==> src/rtl/atm_terminal_ctrl_if.sv <==
// Request/response channel between the ATM terminal controller (master) and the account core (slave).
interface atm_terminal_ctrl_if #(
    parameter int AMT_W = 10
) ();
    logic             req_valid;
    logic             req_ready;
    logic [1:0]       req_select;
    logic [3:0]       req_origin;
    logic [3:0]       req_purpose;
    logic [AMT_W-1:0] req_amount;
    logic             resp_valid;
    logic [1:0]       resp_result;
    logic [AMT_W-1:0] resp_balance;

    modport master (
        output req_valid, req_select, req_origin, req_purpose, req_amount,
        input  req_ready, resp_valid, resp_result, resp_balance
    );

    modport slave (
        input  req_valid, req_select, req_origin, req_purpose, req_amount,
        output req_ready, resp_valid, resp_result, resp_balance
    );
endinterface

==> src/rtl/atm_terminal_ctrl.sv <==
// ATM terminal controller: gathers keypad fields, issues one request to the account core,
// waits for the response with a timeout and holds the outcome for the display.
module atm_terminal_ctrl #(
    parameter int AMT_W       = 10,
    parameter int TIMEOUT_CYC = 1000,
    parameter int SHOW_CYC    = 16
) (
    input  logic             clk,
    input  logic             rst,
    input  logic             key_valid_i,
    input  logic [3:0]       key_code_i,
    atm_terminal_ctrl_if.master core_if,
    output logic             disp_valid_o,
    output logic [1:0]       disp_result_o,
    output logic [AMT_W-1:0] disp_balance_o,
    output logic             timeout_o,
    output logic             entry_err_o,
    output logic             busy_o
);
    localparam int CNT_MAX = (TIMEOUT_CYC > SHOW_CYC) ? TIMEOUT_CYC : SHOW_CYC;
    localparam int CNT_W   = $clog2(CNT_MAX + 1);
    localparam int AW4     = AMT_W + 4;
    localparam logic [CNT_W-1:0] TO_LAST   = CNT_W'(TIMEOUT_CYC - 1);
    localparam logic [CNT_W-1:0] SHOW_LAST = CNT_W'(SHOW_CYC - 1);

    typedef enum logic [2:0] {
        S_IDLE, S_GET_ORIG, S_GET_SEL, S_GET_AMT, S_GET_DEST, S_SEND, S_WAIT_RESP, S_SHOW
    } state_e;

    typedef struct packed {
        logic [3:0]       origin;
        logic             orig_set;
        logic [1:0]       select;
        logic [AMT_W-1:0] amount;
        logic [3:0]       purpose;
        logic             dest_set;
    } fields_t;

    state_e           state_q, state_d;
    fields_t          fields_q, fields_d;
    logic [CNT_W-1:0] timer_q, timer_d;
    logic [1:0]       disp_result_q, disp_result_d;
    logic [AMT_W-1:0] disp_balance_q, disp_balance_d;
    logic             timeout_q, timeout_d;
    logic             entry_err_q, entry_err_d;

    logic             key_digit, key_enter, key_cancel, key_wake, in_entry;
    logic [AW4-1:0]   amt_calc;
    logic             amt_ovf;

    assign key_digit  = key_valid_i && (key_code_i <= 4'd9);
    assign key_enter  = key_valid_i && (key_code_i == 4'd10);
    assign key_cancel = key_valid_i && (key_code_i == 4'd11);
    assign key_wake   = key_valid_i && (key_code_i <= 4'd11);
    assign in_entry   = (state_q == S_GET_ORIG) || (state_q == S_GET_SEL) ||
                        (state_q == S_GET_AMT)  || (state_q == S_GET_DEST);

    // Decimal shift-in is evaluated four bits wider so an overflowing digit can be rejected.
    assign amt_calc = AW4'(fields_q.amount) * AW4'(10) + AW4'(key_code_i);
    assign amt_ovf  = |amt_calc[AW4-1:AMT_W];

    always_ff @(posedge clk) begin
        if (rst) begin
            state_q        <= S_IDLE;
            fields_q       <= '0;
            timer_q        <= '0;
            disp_result_q  <= '0;
            disp_balance_q <= '0;
            timeout_q      <= 1'b0;
            entry_err_q    <= 1'b0;
        end else begin
            state_q        <= state_d;
            fields_q       <= fields_d;
            timer_q        <= timer_d;
            disp_result_q  <= disp_result_d;
            disp_balance_q <= disp_balance_d;
            timeout_q      <= timeout_d;
            entry_err_q    <= entry_err_d;
        end
    end

    always_comb begin
        state_d        = state_q;
        fields_d       = fields_q;
        timer_d        = timer_q;
        disp_result_d  = disp_result_q;
        disp_balance_d = disp_balance_q;
        timeout_d      = timeout_q;
        entry_err_d    = 1'b0;

        if (in_entry && key_cancel) begin
            fields_d = '0;
            state_d  = S_IDLE;
        end else begin
            case (state_q)
                S_IDLE: begin
                    if (key_wake) state_d = S_GET_ORIG;
                end
                S_GET_ORIG: begin
                    if (key_digit) begin
                        fields_d.origin   = key_code_i;
                        fields_d.orig_set = 1'b1;
                    end else if (key_enter) begin
                        if (fields_q.orig_set) state_d = S_GET_SEL;
                        else                   entry_err_d = 1'b1;
                    end
                end
                S_GET_SEL: begin
                    if (key_digit) begin
                        if (key_code_i >= 4'd1 && key_code_i <= 4'd3) fields_d.select = key_code_i[1:0];
                        else                                          entry_err_d = 1'b1;
                    end else if (key_enter) begin
                        state_d = (fields_q.select == 2'd1) ? S_SEND : S_GET_AMT;
                    end
                end
                S_GET_AMT: begin
                    if (key_digit) begin
                        if (amt_ovf) entry_err_d     = 1'b1;
                        else         fields_d.amount = amt_calc[AMT_W-1:0];
                    end else if (key_enter) begin
                        if (fields_q.amount == '0) entry_err_d = 1'b1;
                        else state_d = (fields_q.select == 2'd3) ? S_GET_DEST : S_SEND;
                    end
                end
                S_GET_DEST: begin
                    if (key_digit) begin
                        fields_d.purpose  = key_code_i;
                        fields_d.dest_set = 1'b1;
                    end else if (key_enter) begin
                        if (!fields_q.dest_set || fields_q.purpose == fields_q.origin) entry_err_d = 1'b1;
                        else state_d = S_SEND;
                    end
                end
                S_SEND: begin
                    if (core_if.req_ready) begin
                        state_d = S_WAIT_RESP;
                        timer_d = '0;
                    end
                end
                S_WAIT_RESP: begin
                    // A response arriving on the expiry cycle still takes priority over the timeout.
                    if (core_if.resp_valid) begin
                        disp_result_d  = core_if.resp_result;
                        disp_balance_d = core_if.resp_balance;
                        timeout_d      = 1'b0;
                        timer_d        = '0;
                        state_d        = S_SHOW;
                    end else if (timer_q == TO_LAST) begin
                        disp_result_d  = '0;
                        disp_balance_d = '0;
                        timeout_d      = 1'b1;
                        timer_d        = '0;
                        state_d        = S_SHOW;
                    end else begin
                        timer_d = timer_q + CNT_W'(1);
                    end
                end
                S_SHOW: begin
                    if (timer_q == SHOW_LAST) begin
                        fields_d       = '0;
                        disp_result_d  = '0;
                        disp_balance_d = '0;
                        timeout_d      = 1'b0;
                        timer_d        = '0;
                        state_d        = S_IDLE;
                    end else begin
                        timer_d = timer_q + CNT_W'(1);
                    end
                end
                default: state_d = S_IDLE;
            endcase
        end
    end

    assign core_if.req_valid   = (state_q == S_SEND);
    assign core_if.req_select  = fields_q.select;
    assign core_if.req_origin  = fields_q.origin;
    assign core_if.req_purpose = fields_q.purpose;
    assign core_if.req_amount  = fields_q.amount;

    assign disp_valid_o   = (state_q == S_SHOW);
    assign disp_result_o  = disp_result_q;
    assign disp_balance_o = disp_balance_q;
    assign timeout_o      = timeout_q;
    assign entry_err_o    = entry_err_q;
    assign busy_o         = (state_q != S_IDLE);
endmodule

==> src/flat_wrapper.sv <==
// flat-port wrapper written by rule: the top's interface ports become plain ports
module atm_terminal_ctrl_flat 
#(
    parameter int AMT_W       = 10,
    parameter int TIMEOUT_CYC = 1000,
    parameter int SHOW_CYC    = 16
)
  (clk, rst, key_valid_i, key_code_i, disp_valid_o, disp_result_o, disp_balance_o, timeout_o, entry_err_o, busy_o, core_if_req_valid, core_if_req_select, core_if_req_origin, core_if_req_purpose, core_if_req_amount, core_if_req_ready, core_if_resp_valid, core_if_resp_result, core_if_resp_balance);
  atm_terminal_ctrl_if #(.AMT_W(AMT_W)) core_if_i ();
  input  logic clk;
  input  logic rst;
  input  logic key_valid_i;
  input  logic [3:0] key_code_i;
  output logic disp_valid_o;
  output logic [1:0] disp_result_o;
  output logic [AMT_W-1:0] disp_balance_o;
  output logic timeout_o;
  output logic entry_err_o;
  output logic busy_o;
  output wire logic [$bits(core_if_i.req_valid)-1:0] core_if_req_valid;
  output wire logic [$bits(core_if_i.req_select)-1:0] core_if_req_select;
  output wire logic [$bits(core_if_i.req_origin)-1:0] core_if_req_origin;
  output wire logic [$bits(core_if_i.req_purpose)-1:0] core_if_req_purpose;
  output wire logic [$bits(core_if_i.req_amount)-1:0] core_if_req_amount;
  input wire logic [$bits(core_if_i.req_ready)-1:0] core_if_req_ready;
  input wire logic [$bits(core_if_i.resp_valid)-1:0] core_if_resp_valid;
  input wire logic [$bits(core_if_i.resp_result)-1:0] core_if_resp_result;
  input wire logic [$bits(core_if_i.resp_balance)-1:0] core_if_resp_balance;
  assign core_if_req_valid = core_if_i.req_valid;
  assign core_if_req_select = core_if_i.req_select;
  assign core_if_req_origin = core_if_i.req_origin;
  assign core_if_req_purpose = core_if_i.req_purpose;
  assign core_if_req_amount = core_if_i.req_amount;
  assign core_if_i.req_ready = core_if_req_ready;
  assign core_if_i.resp_valid = core_if_resp_valid;
  assign core_if_i.resp_result = core_if_resp_result;
  assign core_if_i.resp_balance = core_if_resp_balance;
  atm_terminal_ctrl #(.AMT_W(AMT_W), .TIMEOUT_CYC(TIMEOUT_CYC), .SHOW_CYC(SHOW_CYC)) u_core (.clk(clk), .rst(rst), .key_valid_i(key_valid_i), .key_code_i(key_code_i), .core_if(core_if_i), .disp_valid_o(disp_valid_o), .disp_result_o(disp_result_o), .disp_balance_o(disp_balance_o), .timeout_o(timeout_o), .entry_err_o(entry_err_o), .busy_o(busy_o));
endmodule
==> config.mk <==
export PLATFORM = asap7
export DESIGN_NAME = atm_terminal_ctrl_flat
export DESIGN_NICKNAME = d
export VERILOG_FILES = /design/src/rtl/atm_terminal_ctrl_if.sv /design/src/rtl/atm_terminal_ctrl.sv /design/src/flat_wrapper.sv
export SDC_FILE = /design/constraint.sdc
export NUM_CORES = 1
export LEC_CHECK = 0
export CAP_MARGIN = 20
export CORE_ASPECT_RATIO = 1.1
export CORE_MARGIN = 2
export CORE_UTILIZATION = 35
export CORNER = TC
export DETAILED_ROUTE_END_ITERATION = 8
export DONT_BUFFER_PORTS = 1
export GPL_TIMING_DRIVEN = 0
export SLEW_MARGIN = 20
export SYNTH_ARGS = -nofsm -noshare
export SYNTH_HDL_FRONTEND = slang
export SYNTH_SLANG_ARGS = --single-unit
==> constraint.sdc <==
# times in ps, capacitances in fF
create_clock -name clk -period 445 [get_ports clk]
set_input_delay 0 -clock clk [delete_from_list [all_inputs] [get_ports clk]]
set_output_delay 0 -clock clk [all_outputs]
set_load 2 [all_outputs]
==> impl.org, run 1 <==
** Pwr
- Highest ir drop seen on vdd :: 2.07 mV
- Net switching is 24.6% of the power.
- Sequential power share :: 49.7%
- The design draws 267 uW.
- Of the total power, the clock network draws 37.3%.
- For this design the static power due to leakage is 0.0707 uW.
- For this design the ratio of total power to cell area is 4210 nW/um^2.
- Fraction of power consumed by combinational cells :: 13.1%
- Design internal power :: 201 uW
- Switching Power :: 65.7 uW

** Place
- Buffers placed on the I/O ports in this run total 0.
- The congestion estimate from routability-driven global placement came to 0.563.
- Pre-CTS setup slack :: -92.2 ps
- After legalization and detailed placement, the total HPWL measured 923 microns.
- Counting tap cells, the placed design contains a total of 561 instances.

** Cells and area
- Compared with the post-synthesis result, the final layout area differs by 17.2%.
- Final-stage net count :: 566
- The count of cells in the finished layout, fillers not included, comes to 636.
- Total inserted antenna cells :: 0
- Most frequent standard cell in the layout excluding fill and tap cells :: BUFx2
- Fraction of layout instances using a drive strength above 1 :: 49.3%
- In the layout the commonest cells are BUFx2, INVx1, DFFHQNx1.

** Worst setup path
- The most critical setup path has its endpoint at u_core.core_if.req_amount[4].
- Data required time at the worst endpoint :: 503 ps
- In this run the worst path has a maximum fanout of 5.
- On the critical path, the stage with the largest delay is an instance of DFFHQNx1.
- Internal reg-to-reg setup slack :: 14 ps
- WS Path Type :: reg2reg
- The number of cells on the worst reg-to-reg path is 12.
- Crit start category :: flip-flop
- Data arrival, critical path :: 488 ps
- Endpoint of the most critical register-to-register path :: u_core.core_if.req_amount[4]
- The worst register-to-register path begins at u_core.core_if.req_amount[7].
- The critical path starts at u_core.core_if.req_amount[7].
- Kind of capture point of the worst setup path :: flip-flop
- Delay contributed by the slowest stage of the critical path :: 65 ps
- Traced cell by cell, the critical path runs through OR2x6 > FAx1 > BUFx3 > INVx2 > NOR3x1 > OA21x2 > OA211x2 > OR5x1 > OR4x1 > BUFx3 > OA211x2 > AO21x2.

** Routing
- Remaining DRCs :: 0
- Via density :: 6.55
- Count of vias placed by the detailed router :: 4165
- Dividing the detail-routed wire length by the instance count gives 1.92 microns.
- Overall routed net length :: 1.22 mm
- Number of nets with antenna violations after routing :: 0
- For this block, the initial DRC count from the detailed router was 88.
- First drt pass iteration count :: 6

** Global routing
- The first global-routing pass estimated 1.94 mm of wire.
- After global routing the overflow that remains totals 0.
- M2 Usage GRT :: 11.3%
- Global routing consumed, on the M4 layer, 2.06% of the routing resources.
- All-Layer GR Usage :: 5.50%
- Pin count of the biggest net entering global routing :: 17
- Via count of the first global-routing pass :: 3973
- GR peak layer :: M3
- M3 capacity usage during global routing :: 12.0%

** STA
- Worst Max-Slew Pin Slew :: 72.4 ps
- Setup repair after global routing could not meet its margin everywhere.
- Setup violations remaining at the end of the flow were counted as 0.
- Remaining max-slew budget at the tightest pin :: 77.4%
- After routing, the total negative slack on setup checks comes to 0 ps.
- Between clock sinks in the finished design, the worst skew comes to 5.33 ps.
- Fmax :: 2.32 GHz
- Minimum period implied by the final worst setup slack :: 431 ps
- Share of the clock period used by the worst path :: 96.8%
- In the post-route analysis, the smallest setup slack over all paths is 14.3 ps.
- The number of pins exceeding their max-slew limit in the final report came to 0.
- Hold violation count in the final report :: 0

** Synth
- Avg Inst Size Synth :: 0.116 sq um
- The synthesized netlist devotes 8.89% of its cell area to XOR and XNOR gates.
- Of the total synthesized cell area, the portion taken by full adders, half adders and majority gates is 2.02%.
- After synthesis, the cell types taking the most area are DFFHQNx1, AND3x1, OA21x2, NOR2x1, XNOR2x2.
- The synthesized netlist occupies a cell area of 54.1 sq um.
- Summing the areas of all compound-gate instances in the mapped netlist gives 20.5% of the synthesized area.
- Library cells used by synthesis :: 35
- Dominant combinational cell family by area after synthesis :: simple AND/OR/NAND/NOR gates
- Counting every net in the synthesized netlist gives 492.
- Portion of synthesized cell area occupied by the leading cell type :: 26.4%
- Among all flip-flop cells after synthesis, the most frequent one is DFFHQNx1.
- Synthesis-stage register bit count :: 49
- Sequential-to-total area share from yosys stat :: 26.4%
- Simple-gate area share of the yosys netlist :: 31.1%
- For this run, the number of Yosys warnings is 1.
- Post-synthesis cell type with the largest combined area :: DFFHQNx1
- Synthesis produced a netlist whose cell count is 467.
- Counting flops with an async set or reset pin after synthesis yields a share of 0%.

** Floorplan
- For this configuration, the core starts out at a cell density of 36.2%.
- The floorplan has 47 rows.
- For this design the top-level I/O count stands at 58.
- Core outline area :: 149 sq um
- Measured along the x axis, the die boundary spans 15.9 microns.
- Die footprint :: 270 sq um
- Height of the die :: 17.0 microns

** Status
- The flow ran to the end, and the final reports show no timing, DRC or antenna violations.

** Clock network
- CTS placed an instance of BUFx4 at the clock tree root.
- Buffers inserted during clock tree synthesis total 5.
- The later pin in the worst-skew pair is clocked with a latency of 61 ps.
- After clock tree synthesis, the clock-pin slew on the worst setup and hold paths is 32 ps.
- CTS built an H-tree with a depth of 2.
- No sink is reached through more buffers than the 2 on the longest clock path.
- TritonCTS clock tree :: built
- Number of clock sinks :: 49

** Job
- Number of maximum-capacitance constraint violations :: 0

** Worst hold path
- Launch instance of the worst min-delay path :: core_if_resp_balance[5]
- The path class of the tightest hold or removal check is in2reg.
## critical path: cells and delay by family, from the launching register on
family	cells	cell delay, ps
simple gates	4	139
compound gates	4	117
flops	1	65
buf+inv	3	65
fa+ha+maj	1	40
## layer usage
layer	routed length [microns]	share of wire (%)
M2	459	38
M3	623	51
M4	110	9.0
M5	28	2.3
M6	2	0.16
M7	0	0
## how the worst min path moves through the flow
stage	endpoint	slack, ps	cells after the start
CTS	u_core.disp_balance_o[3]	4	5
finish	u_core.disp_balance_o[5]	4	5
global placement	u_core.disp_balance_o[2]	18	2
global route	u_core.disp_balance_o[5]	1	5
detailed placement	u_core.disp_balance_o[3]	19	2
floorplan	u_core.disp_balance_o[1]	15	2
## power by group through the flow
stage	clock network, uW	registers [uW]	logic (uW)
after CTS	101	133	34.7
final	99.4	133	34.8
after global placement	0	138	28.2
after detailed placement	0	138	28.4
after global routing	104	133	36.6
after floorplan	0	138	25.3
## cell families after synthesis
kind of cell	count (synthesis)
AND/OR/NAND/NOR	184
AO/OA/AOI/OAI	99
buffers and inverters	99
flip-flops	49
XOR/XNOR	30
adder cells (fa/ha/maj)	6
## layout make-up
type,count,area (sq um)
inverter,53,2.38
buffer,44,3.51
tap,94,2.74
timing repair buffer,69,5.23
fill,778,85.9
clock buffer,7,1.15
clock inverter,1,0.117
sequential,49,14.3
multi-input combinational,319,34.0
## synth_stat cells (2+ instances only)
library cell	instances
AND2x2	32
AND3x1	47
AND4x1	7
AND5x1	3
AO21x1	13
AO21x2	9
AO22x1	2
AO31x2	3
AO32x1	3
AOI211x1	2
AOI21x1	5
BUFx2	38
BUFx3	4
BUFx6f	3
DFFHQNx1	49
FAx1	4
INVx1	51
INVx2	2
NAND2x1	22
NOR2x1	39
NOR3x1	3
OA211x2	19
OA21x2	35
OAI21x1	6
OAI22x1	2
OR2x2	7
OR3x1	16
OR4x1	5
OR5x1	2
XNOR2x2	21
XOR2x2	9
## state kept, by name (all words and copies together) (netlist names)
signal                      count
u_core.disp_result_o            2
u_core.timer_q                 10
u_core.core_if.req_select       2
u_core.disp_balance_o          10
u_core.core_if.req_purpose      4
u_core.core_if.req_amount      10
u_core.fields_q                 2
u_core.state_q                  3
u_core.core_if.req_origin       4
u_core.entry_err_o              1
u_core.timeout_o                1
## through the flow
stage / hold slack, ps / area [sq um] / utilization (%)
global placement: 18.2 / 56.9 / 38.1
global route: 1.09 / 63.4 / 42.5
floorplan: 15.3 / 54.1 / -
detailed placement: 19.2 / 56.9 / 38.1
CTS: 3.71 / 63.4 / 42.4
finish: 4.13 / 63.4 / 42.5
## repair_timing
item	CTS	global route
endpoints found under the hold margin	42	0
setup endpoints to repair	11	11
pin swaps	4	5
hold buffers	59	0
setup buffers	7	2
gates resized for setup	6	5
cloned	1	0
No activity file was read; power rests on OpenSTA's default activity.
==> run 2, diff against run 1 <==
PLACE_DENSITY = 0.51   (was unset)
==> impl.org, run 2 (synthesized netlist as in run 1, its figures left out) <==
** Status
- Outcome: finished clean (unchanged).

** Floorplan
- Row Count :: 47 (unchanged)
- Die footprint :: 270 sq um (unchanged)
- Io pins :: 58 (unchanged)
- Height of the die :: 17.0 microns (unchanged)
- Starting utilization of the core area :: 36.2% (unchanged)
- The core area came to 149 sq um (unchanged).
- The die extent in x is 15.9 microns (unchanged).

** Job
- Number of maximum-capacitance constraint violations :: 0 (unchanged)

** STA
- The worst max-slew margin expressed relative to the limit is 77.5% (was 77.4%).
- # setup viols final :: 0 (unchanged)
- Worst Clk Skew :: 4.14 ps (was 5.33 ps)
- Worst Max-Slew Pin Slew :: 72.1 ps (was 72.4 ps)
- Hold violation count in the final report :: 0 (unchanged)
- WHS :: 6.74 ps (was 4.13 ps)
- The time the worst path needs with I/O delays and setup was 439 ps (was 431 ps).
- Fmax :: 2.28 GHz (was 2.32 GHz)
- The share of the cycle needed by the critical path after routing is 98.7% (was 96.8%).
- Worst Setup Slack, final :: 5.71 ps (was 14.3 ps)
- Setup repair after global routing missed its margin :: true (unchanged)
- The number of pins exceeding their max-slew limit in the final report is 0 (unchanged).

** Place
- The final weighted congestion in routability-driven placement came to 0.558 (was 0.563).
- The cell area after placement is 56.9 sq um (unchanged).
- The number of cells after detailed placement was 561 (unchanged).
- The placed wire-length estimate is 936 microns (was 923 microns).
- Count of buffers inserted at the top-level ports :: 0 (unchanged)
- Pre-CTS setup slack :: -91.4 ps (was -92.2 ps)

** Clock network
- The clock transition at the registers of the reported paths was 29 ps (was 32 ps).
- The clock insertion delay at the later pin of the skew report is 60 ps (was 61 ps).
- The largest buffer count on any clock path is 2 (unchanged).
- Number of clock buffers inserted by TritonCTS :: 5 (unchanged)
- H-tree Lvls :: 2 (unchanged)
- Number of clock sinks :: 49 (unchanged)
- The root buffer cell is BUFx4 (unchanged).
- TritonCTS clock tree :: built (unchanged)

** Global routing
- The residual overflow from global routing was 0 (unchanged).
- The first-pass GRT wire length is 1.98 mm (was 1.94 mm).
- The M2 demand-to-capacity share in global routing was 11.8% (was 11.3%).
- The via count of the first global-routing pass came to 3963 (was 3973).
- The largest net degree at the start of global routing is 16 (was 17).
- The M3 demand-to-capacity share in global routing is 12.3% (was 12.0%).
- The fraction of M4 tracks used by global routing is 1.33% (was 2.06%).
- GR peak layer :: M3 (unchanged)
- All-Layer GR Usage :: 5.69% (was 5.50%)

** Worst hold path
- Launch instance of the worst min-delay path :: core_if_resp_balance[0] (was core_if_resp_balance[5])
- Min-delay worst type :: in2reg (unchanged)

** Pwr
- Switching Power :: 65.2 uW (was 65.7 uW)
- Standby leakage power :: 0.0705 uW (was 0.0707 uW)
- The combinational share of power is 14.6% (was 13.1%).
- The power density over the cells is 3760 nW/um^2 (was 4210 nW/um^2).
- The portion of total power attributed to the clock network came to 29.6% (was 37.3%).
- The maximum vdd ir drop is 1.50 mV (was 2.07 mV).
- The share of total power consumed by net switching is 27.5% (was 24.6%).
- Sequential power share :: 55.8% (was 49.7%)
- Design internal power :: 172 uW (was 201 uW)

** Routing
- The wire length after detailed routing came to 1.27 mm (was 1.22 mm).
- The post-route DRC violation count was 0 (unchanged).
- The antenna violation net count after detailed routing was 0 (unchanged).
- The detail-routed via count per cell was 6.46 (was 6.55).
- Number of violations reported at the end of detailed-routing iteration 0 :: 80 (was 88)
- The average wire per cell in the routed design came to 1.99 microns (was 1.92 microns).
- Count of vias placed by the detailed router :: 4135 (was 4165)
- The total iterations of the first detailed-routing run was 2 (was 6).

** Cells and area
- Share of the core filled with cells in the final layout :: 42.3% (was 42.5%)
- The area of all placed cells without fillers was 63.2 sq um (was 63.4 sq um).
- Final-stage net count :: 570 (was 566)
- Highest-count cells in the layout ignoring fill and taps: BUFx2, INVx1, DFFHQNx1 (unchanged).
- The leading cell type in the layout, fill and taps excluded is BUFx2 (unchanged).
- The final cell count without fillers is 640 (was 636).
- The relative area change from synthesis to final layout was 16.8% (was 17.2%).
- The number of diodes added for antenna fixing is 0 (unchanged).
- Fraction of layout instances using a drive strength above 1 :: 49.3% (about the same)

** Worst setup path
- The critical path arrival came to 497 ps (was 488 ps).
- Kind of capture point of the worst setup path :: flip-flop (unchanged)
- Sum of buffers and inverters on the critical path :: 3 (unchanged)
- The worst reg2reg path startpoint is u_core.core_if.req_amount[7] (unchanged).
- The biggest cell delay along the critical path was 67 ps (was 65 ps).
- The family of cells with the greatest summed delay on the critical path was simple AND/OR/NAND/NOR gates (unchanged).
- The slowest cell on the critical path was DFFHQNx1 (unchanged).
- The critical path start-end classification was reg2reg (unchanged).
- Ordered list of cells on the worst path: OR2x6 > FAx1 > BUFx3 > INVx2 > NOR3x1 > OA21x2 > OA211x2 > OR5x1 > OR4x1 > BUFx3 > OA211x2 > AO21x2 (unchanged).
- Data required time at the worst endpoint :: 503 ps (about the same)
- The startpoint of the most critical setup path is u_core.core_if.req_amount[7] (unchanged).
- The highest fanout seen on the critical path is 5 (unchanged).
- The launching element type of the critical path was a flip-flop (unchanged).
==> run 2: path summary, 6_finish.rpt <==
check                                                    end  slack (ps)  cells past startpoint
worst max-delay path            u_core.core_if.req_amount[0]           6                     12
worst min register to register            u_core.fields_q[0]          71                      2
worst min-delay path                u_core.disp_balance_o[0]           7                      5
worst max register to register  u_core.core_if.req_amount[0]           6                     12
==> run 2: cell type report <==
class                      instances  area [sq um]
buffer                            44          3.51
inverter                          53          2.36
timing repair buffer              73          5.55
sequential                        49          14.3
clock buffer                       6         0.583
clock inverter                     2         0.175
multi-input combinational        319          34.0
fill                             792          86.2
tap                               94          2.74
==> run 2: timing repair <==
| item | CTS | global route |
|---|---|---|
| endpoints found under the setup margin | 11 | 11 |
| pin swaps | 3 | 8 |
| gates cloned | 1 | 0 |
| hold buffers | 61 | 0 |
| gates resized for setup | 6 | 3 |
| hold endpoints to repair | 42 | 0 |
| setup buffers | 10 | 1 |
==> run 2: power by group through the flow <==
stage / sequential (uW) / combinational, uW / clock, uW
after detailed placement: 138 / 28.6 / 0
after global routing: 133 / 36.5 / 76.0
final: 133 / 34.7 / 70.2
after floorplan: 138 / 25.3 / 0
after global placement: 138 / 28.5 / 0
after CTS: 133 / 34.8 / 72.7
==> run 2: layer usage <==
layer | part of all wire (%) | wire [microns]
M7 | 0 | 0
M6 | 0 | 0
M5 | 4.7 | 60
M4 | 5.3 | 68
M3 | 51 | 652
M2 | 39 | 491
==> run 2: worst min-delay path, delay by kind of cell <==
kind                   cells  cell delay, ps
buffers and inverters      3              48
AOI/OAI and AO/OA          1              22
and+or+nand+nor            1              13
==> run 2: through the flow <==
step | TNS (ps) | power, uW
finish | 0 | 238
floorplan | -399 | 164
CTS | 0 | 240
detailed placement | -945 | 167
global placement | -955 | 167
global route | -52.2 | 245
==> run 3, diff against run 2 <==
CORE_UTILIZATION = 45   (was 35)
GPL_TIMING_DRIVEN = unset   (was 0)
PLACE_DENSITY = 0.62   (was 0.51)
==> impl.org, run 3 (synthesized netlist as in run 1, its figures left out) <==
** Floorplan
- The core area was 118 sq um (was 149 sq um).
- Die footprint :: 224 sq um (was 270 sq um)
- Io pins :: 58 (unchanged)
- The die extent in x came to 14.5 microns (was 15.9 microns).
- Starting utilization of the core area :: 46.0% (was 36.2%)
- Row Count :: 42 (was 47)
- The vertical extent of the die is 15.5 microns (was 17.0 microns).

** Worst setup path
- The biggest cell delay along the critical path is 57 ps (was 67 ps).
- Ordered list of cells on the worst path: OR2x2 > FAx1 > BUFx3 > AND3x2 > OA21x2 > OA211x2 > OR5x1 > OR4x1 > BUFx6f > OA211x2 > AO21x2 (was OR2x6 > FAx1 > BUFx3 > INVx2 > NOR3x1 > OA21x2 > OA211x2 > OR5x1 > OR4x1 > BUFx3 > OA211x2 > AO21x2).
- The required time of the critical path was 504 ps (was 503 ps).
- The critical path arrival is 491 ps (was 497 ps).
- The endpoint class of the critical path was a flip-flop (unchanged).
- The critical path start-end classification is reg2reg (unchanged).
- Stages on the worst setup path :: 11 (was 12)
- The highest fanout seen on the critical path is 7 (was 5).
- The last element of the critical path was u_core.core_if.req_amount[3] (was u_core.core_if.req_amount[0]).
- Crit start category :: flip-flop (unchanged)
- The slowest cell on the critical path was DFFHQNx1 (unchanged).
- R2R depth :: 11 (was 12)
- Internal reg-to-reg setup slack :: 13 ps (was 6 ps)
- Critical path's most frequent cell :: OA211x2
- The startpoint of the most critical setup path is u_core.core_if.req_amount[5] (was u_core.core_if.req_amount[7]).
- Endpoint of the most critical register-to-register path :: u_core.core_if.req_amount[3] (was u_core.core_if.req_amount[0])
- The worst reg2reg path startpoint is u_core.core_if.req_amount[5] (was u_core.core_if.req_amount[7]).
- The family of cells with the greatest summed delay on the critical path is simple AND/OR/NAND/NOR gates (unchanged).
- Sum of buffers and inverters on the critical path :: 2 (was 3)

** Pwr
- Pwr Density :: 4370 nW/um^2 (was 3760 nW/um^2)
- Sequential power share :: 49.7% (was 55.8%)
- Switching fraction of total power :: 24.7% (was 27.5%)
- The power consumption came to 267 uW (was 238 uW).
- The maximum vdd ir drop is 2.62 mV (was 1.50 mV).
- The portion of total power attributed to the clock network was 37.6% (was 29.6%).
- The total internal power is 201 uW (was 172 uW).
- Switching Power :: 65.9 uW (was 65.2 uW)
- Fraction of power consumed by combinational cells :: 12.7% (was 14.6%)
- The cell leakage power came to 0.0671 uW (was 0.0705 uW).

** Global routing
- Total grt overflow :: 0 (unchanged)
- The largest net degree at the start of global routing was 27 (was 16).
- The total routing usage reported by global routing was 6.27% (was 5.69%).
- First-pass GRT wire length :: 1.86 mm (was 1.98 mm)
- Via count of the first global-routing pass :: 3750 (was 3963)

** Routing
- Routed wire length per instance :: 2.01 microns (was 1.99 microns)
- Remaining DRCs :: 0 (unchanged)
- The detail-routed via count per cell was 6.83 (was 6.46).
- Overall routed net length :: 1.20 mm (was 1.27 mm)
- The antenna violation net count after detailed routing is 0 (unchanged).
- Count of vias placed by the detailed router :: 4092 (was 4135)
- The total iterations of the first detailed-routing run came to 4 (was 2).
- Number of violations reported at the end of detailed-routing iteration 0 :: 78 (was 80)

** STA
- The final setup violation count came to 0 (unchanged).
- Fmax :: 2.32 GHz (was 2.28 GHz)
- Setup TNS :: 0 ps (unchanged)
- Minimum period implied by the final worst setup slack :: 432 ps (was 439 ps)
- Worst Clk Skew :: 4.64 ps (was 4.14 ps)
- Setup repair after global routing missed its margin: false (was true).
- The number of pins exceeding their max-slew limit in the final report came to 0 (unchanged).
- Remaining max-slew budget at the tightest pin :: 64.1% (was 77.5%)
- The transition time at the pin with the least slew margin was 115 ps (was 72.1 ps).
- The number of hold violations in the final report came to 0 (unchanged).
- Share of the clock period used by the worst path :: 97.0% (was 98.7%)

** Clock network
- Clock edge transition at the registers on the reported setup and hold paths :: 30 ps (was 29 ps)
- TritonCTS clock tree :: built (unchanged)
- Cell at the root of the clock tree :: BUFx4 (unchanged)
- The total clock buffers created by CTS is 5 (unchanged).
- The H-tree depth is 2 (unchanged).
- The clock insertion delay at the later pin of the skew report is 60 ps (about the same).
- Number of clock sinks :: 49 (unchanged)
- The largest buffer count on any clock path is 2 (unchanged).

** Place
- The placed wire-length estimate is 878 microns (was 936 microns).
- The final weighted congestion in routability-driven placement came to 0.568 (was 0.558).
- The number of cells after detailed placement came to 528 (was 561).
- Count of buffers inserted at the top-level ports :: 0 (unchanged)

** Worst hold path
- Launch instance of the worst min-delay path :: core_if_req_ready (was core_if_resp_balance[0])
- Min-delay worst type :: in2reg (unchanged)
- Instance count along the most critical hold path :: 5 (unchanged)

** Cells and area
- The net count reported at finish was 539 (was 570).
- Total inserted antenna cells :: 0 (unchanged)
- Highest-count cells in the layout ignoring fill and taps: BUFx2, INVx1, DFFHQNx1 (unchanged).
- The final cell count without fillers came to 599 (was 640).
- Most frequent standard cell in the layout excluding fill and tap cells :: BUFx2 (unchanged)
- Number of inserted filler cells in the final layout :: 648 (was 792)
- The relative area change from synthesis to final layout is 12.6% (was 16.8%).
- Fraction of layout instances using a drive strength above 1 :: 45.6% (was 49.3%)

** Status
- Outcome :: finished clean (unchanged)

** Job
- The number of max-capacitance violations reported is 0 (unchanged).
-- run 3: worst min-delay path by stage --
stage,end
final,u_core.timer_q[0]
after global routing,u_core.timer_q[0]
after CTS,u_core.timer_q[0]
after detailed placement,u_core.disp_balance_o[6]
after global placement,u_core.disp_balance_o[9]
after floorplan,u_core.disp_balance_o[1]
-- run 3: area by class of cell --
type                    count  area [sq um]  area share [%]
clock buffers               7          1.15            1.89
clock inverters             1         0.117           0.191
inverters                  53          2.35            3.85
multi-input cells         319          33.8            55.5
flip-flops and latches     49          14.3            23.4
well taps                  84          2.45            4.02
repair buffers             86          6.75            11.1
-- run 3: per-layer routing --
layer	global-route usage (%)	routed length, microns
M4	1.71	95
M2	13.5	444
M5	2.01	56
M6	0	0
M7	0	0
M3	13.1	605
-- run 3: worst min-delay path, stage by stage --
cell and delay [ps]:
BUFx2 16, AOI21x1 17, BUFx2 21, OAI21x1 8, AND3x1 16
-- run 3: power groups by stage --
stage	combinational (uW)	clock [uW]	sequential (uW)
3_5_place_dp	26.9	0	138
6_report	33.7	100	132
5_1_grt	35.5	104	133
3_3_place_gp	26.7	0	138
4_1_cts	33.7	102	132
2_1_floorplan	25.3	0	138
-- run 3: repair_timing --
| action | CTS | global route |
|---|---|---|
| hold endpoints to repair | 42 | 0 |
| hold buffers | 61 | 0 |
| setup endpoints to repair | 0 | 10 |
| setup buffers | 0 | 2 |
| resized for setup | 0 | 1 |
-- run 3: per-stage QoR --
stage	setup WS (ps)	util (%)	hold slack (ps)	cell area, sq um
finish	13.4	51.8	1.74	60.9
floorplan	-40.0	-	15.3	54.1
global route	0.645	51.8	3.22	60.9
global placement	9.12	46.8	23.5	55.0
detailed placement	2.23	46.8	23.6	55.0
CTS	5.87	51.6	1.28	60.7
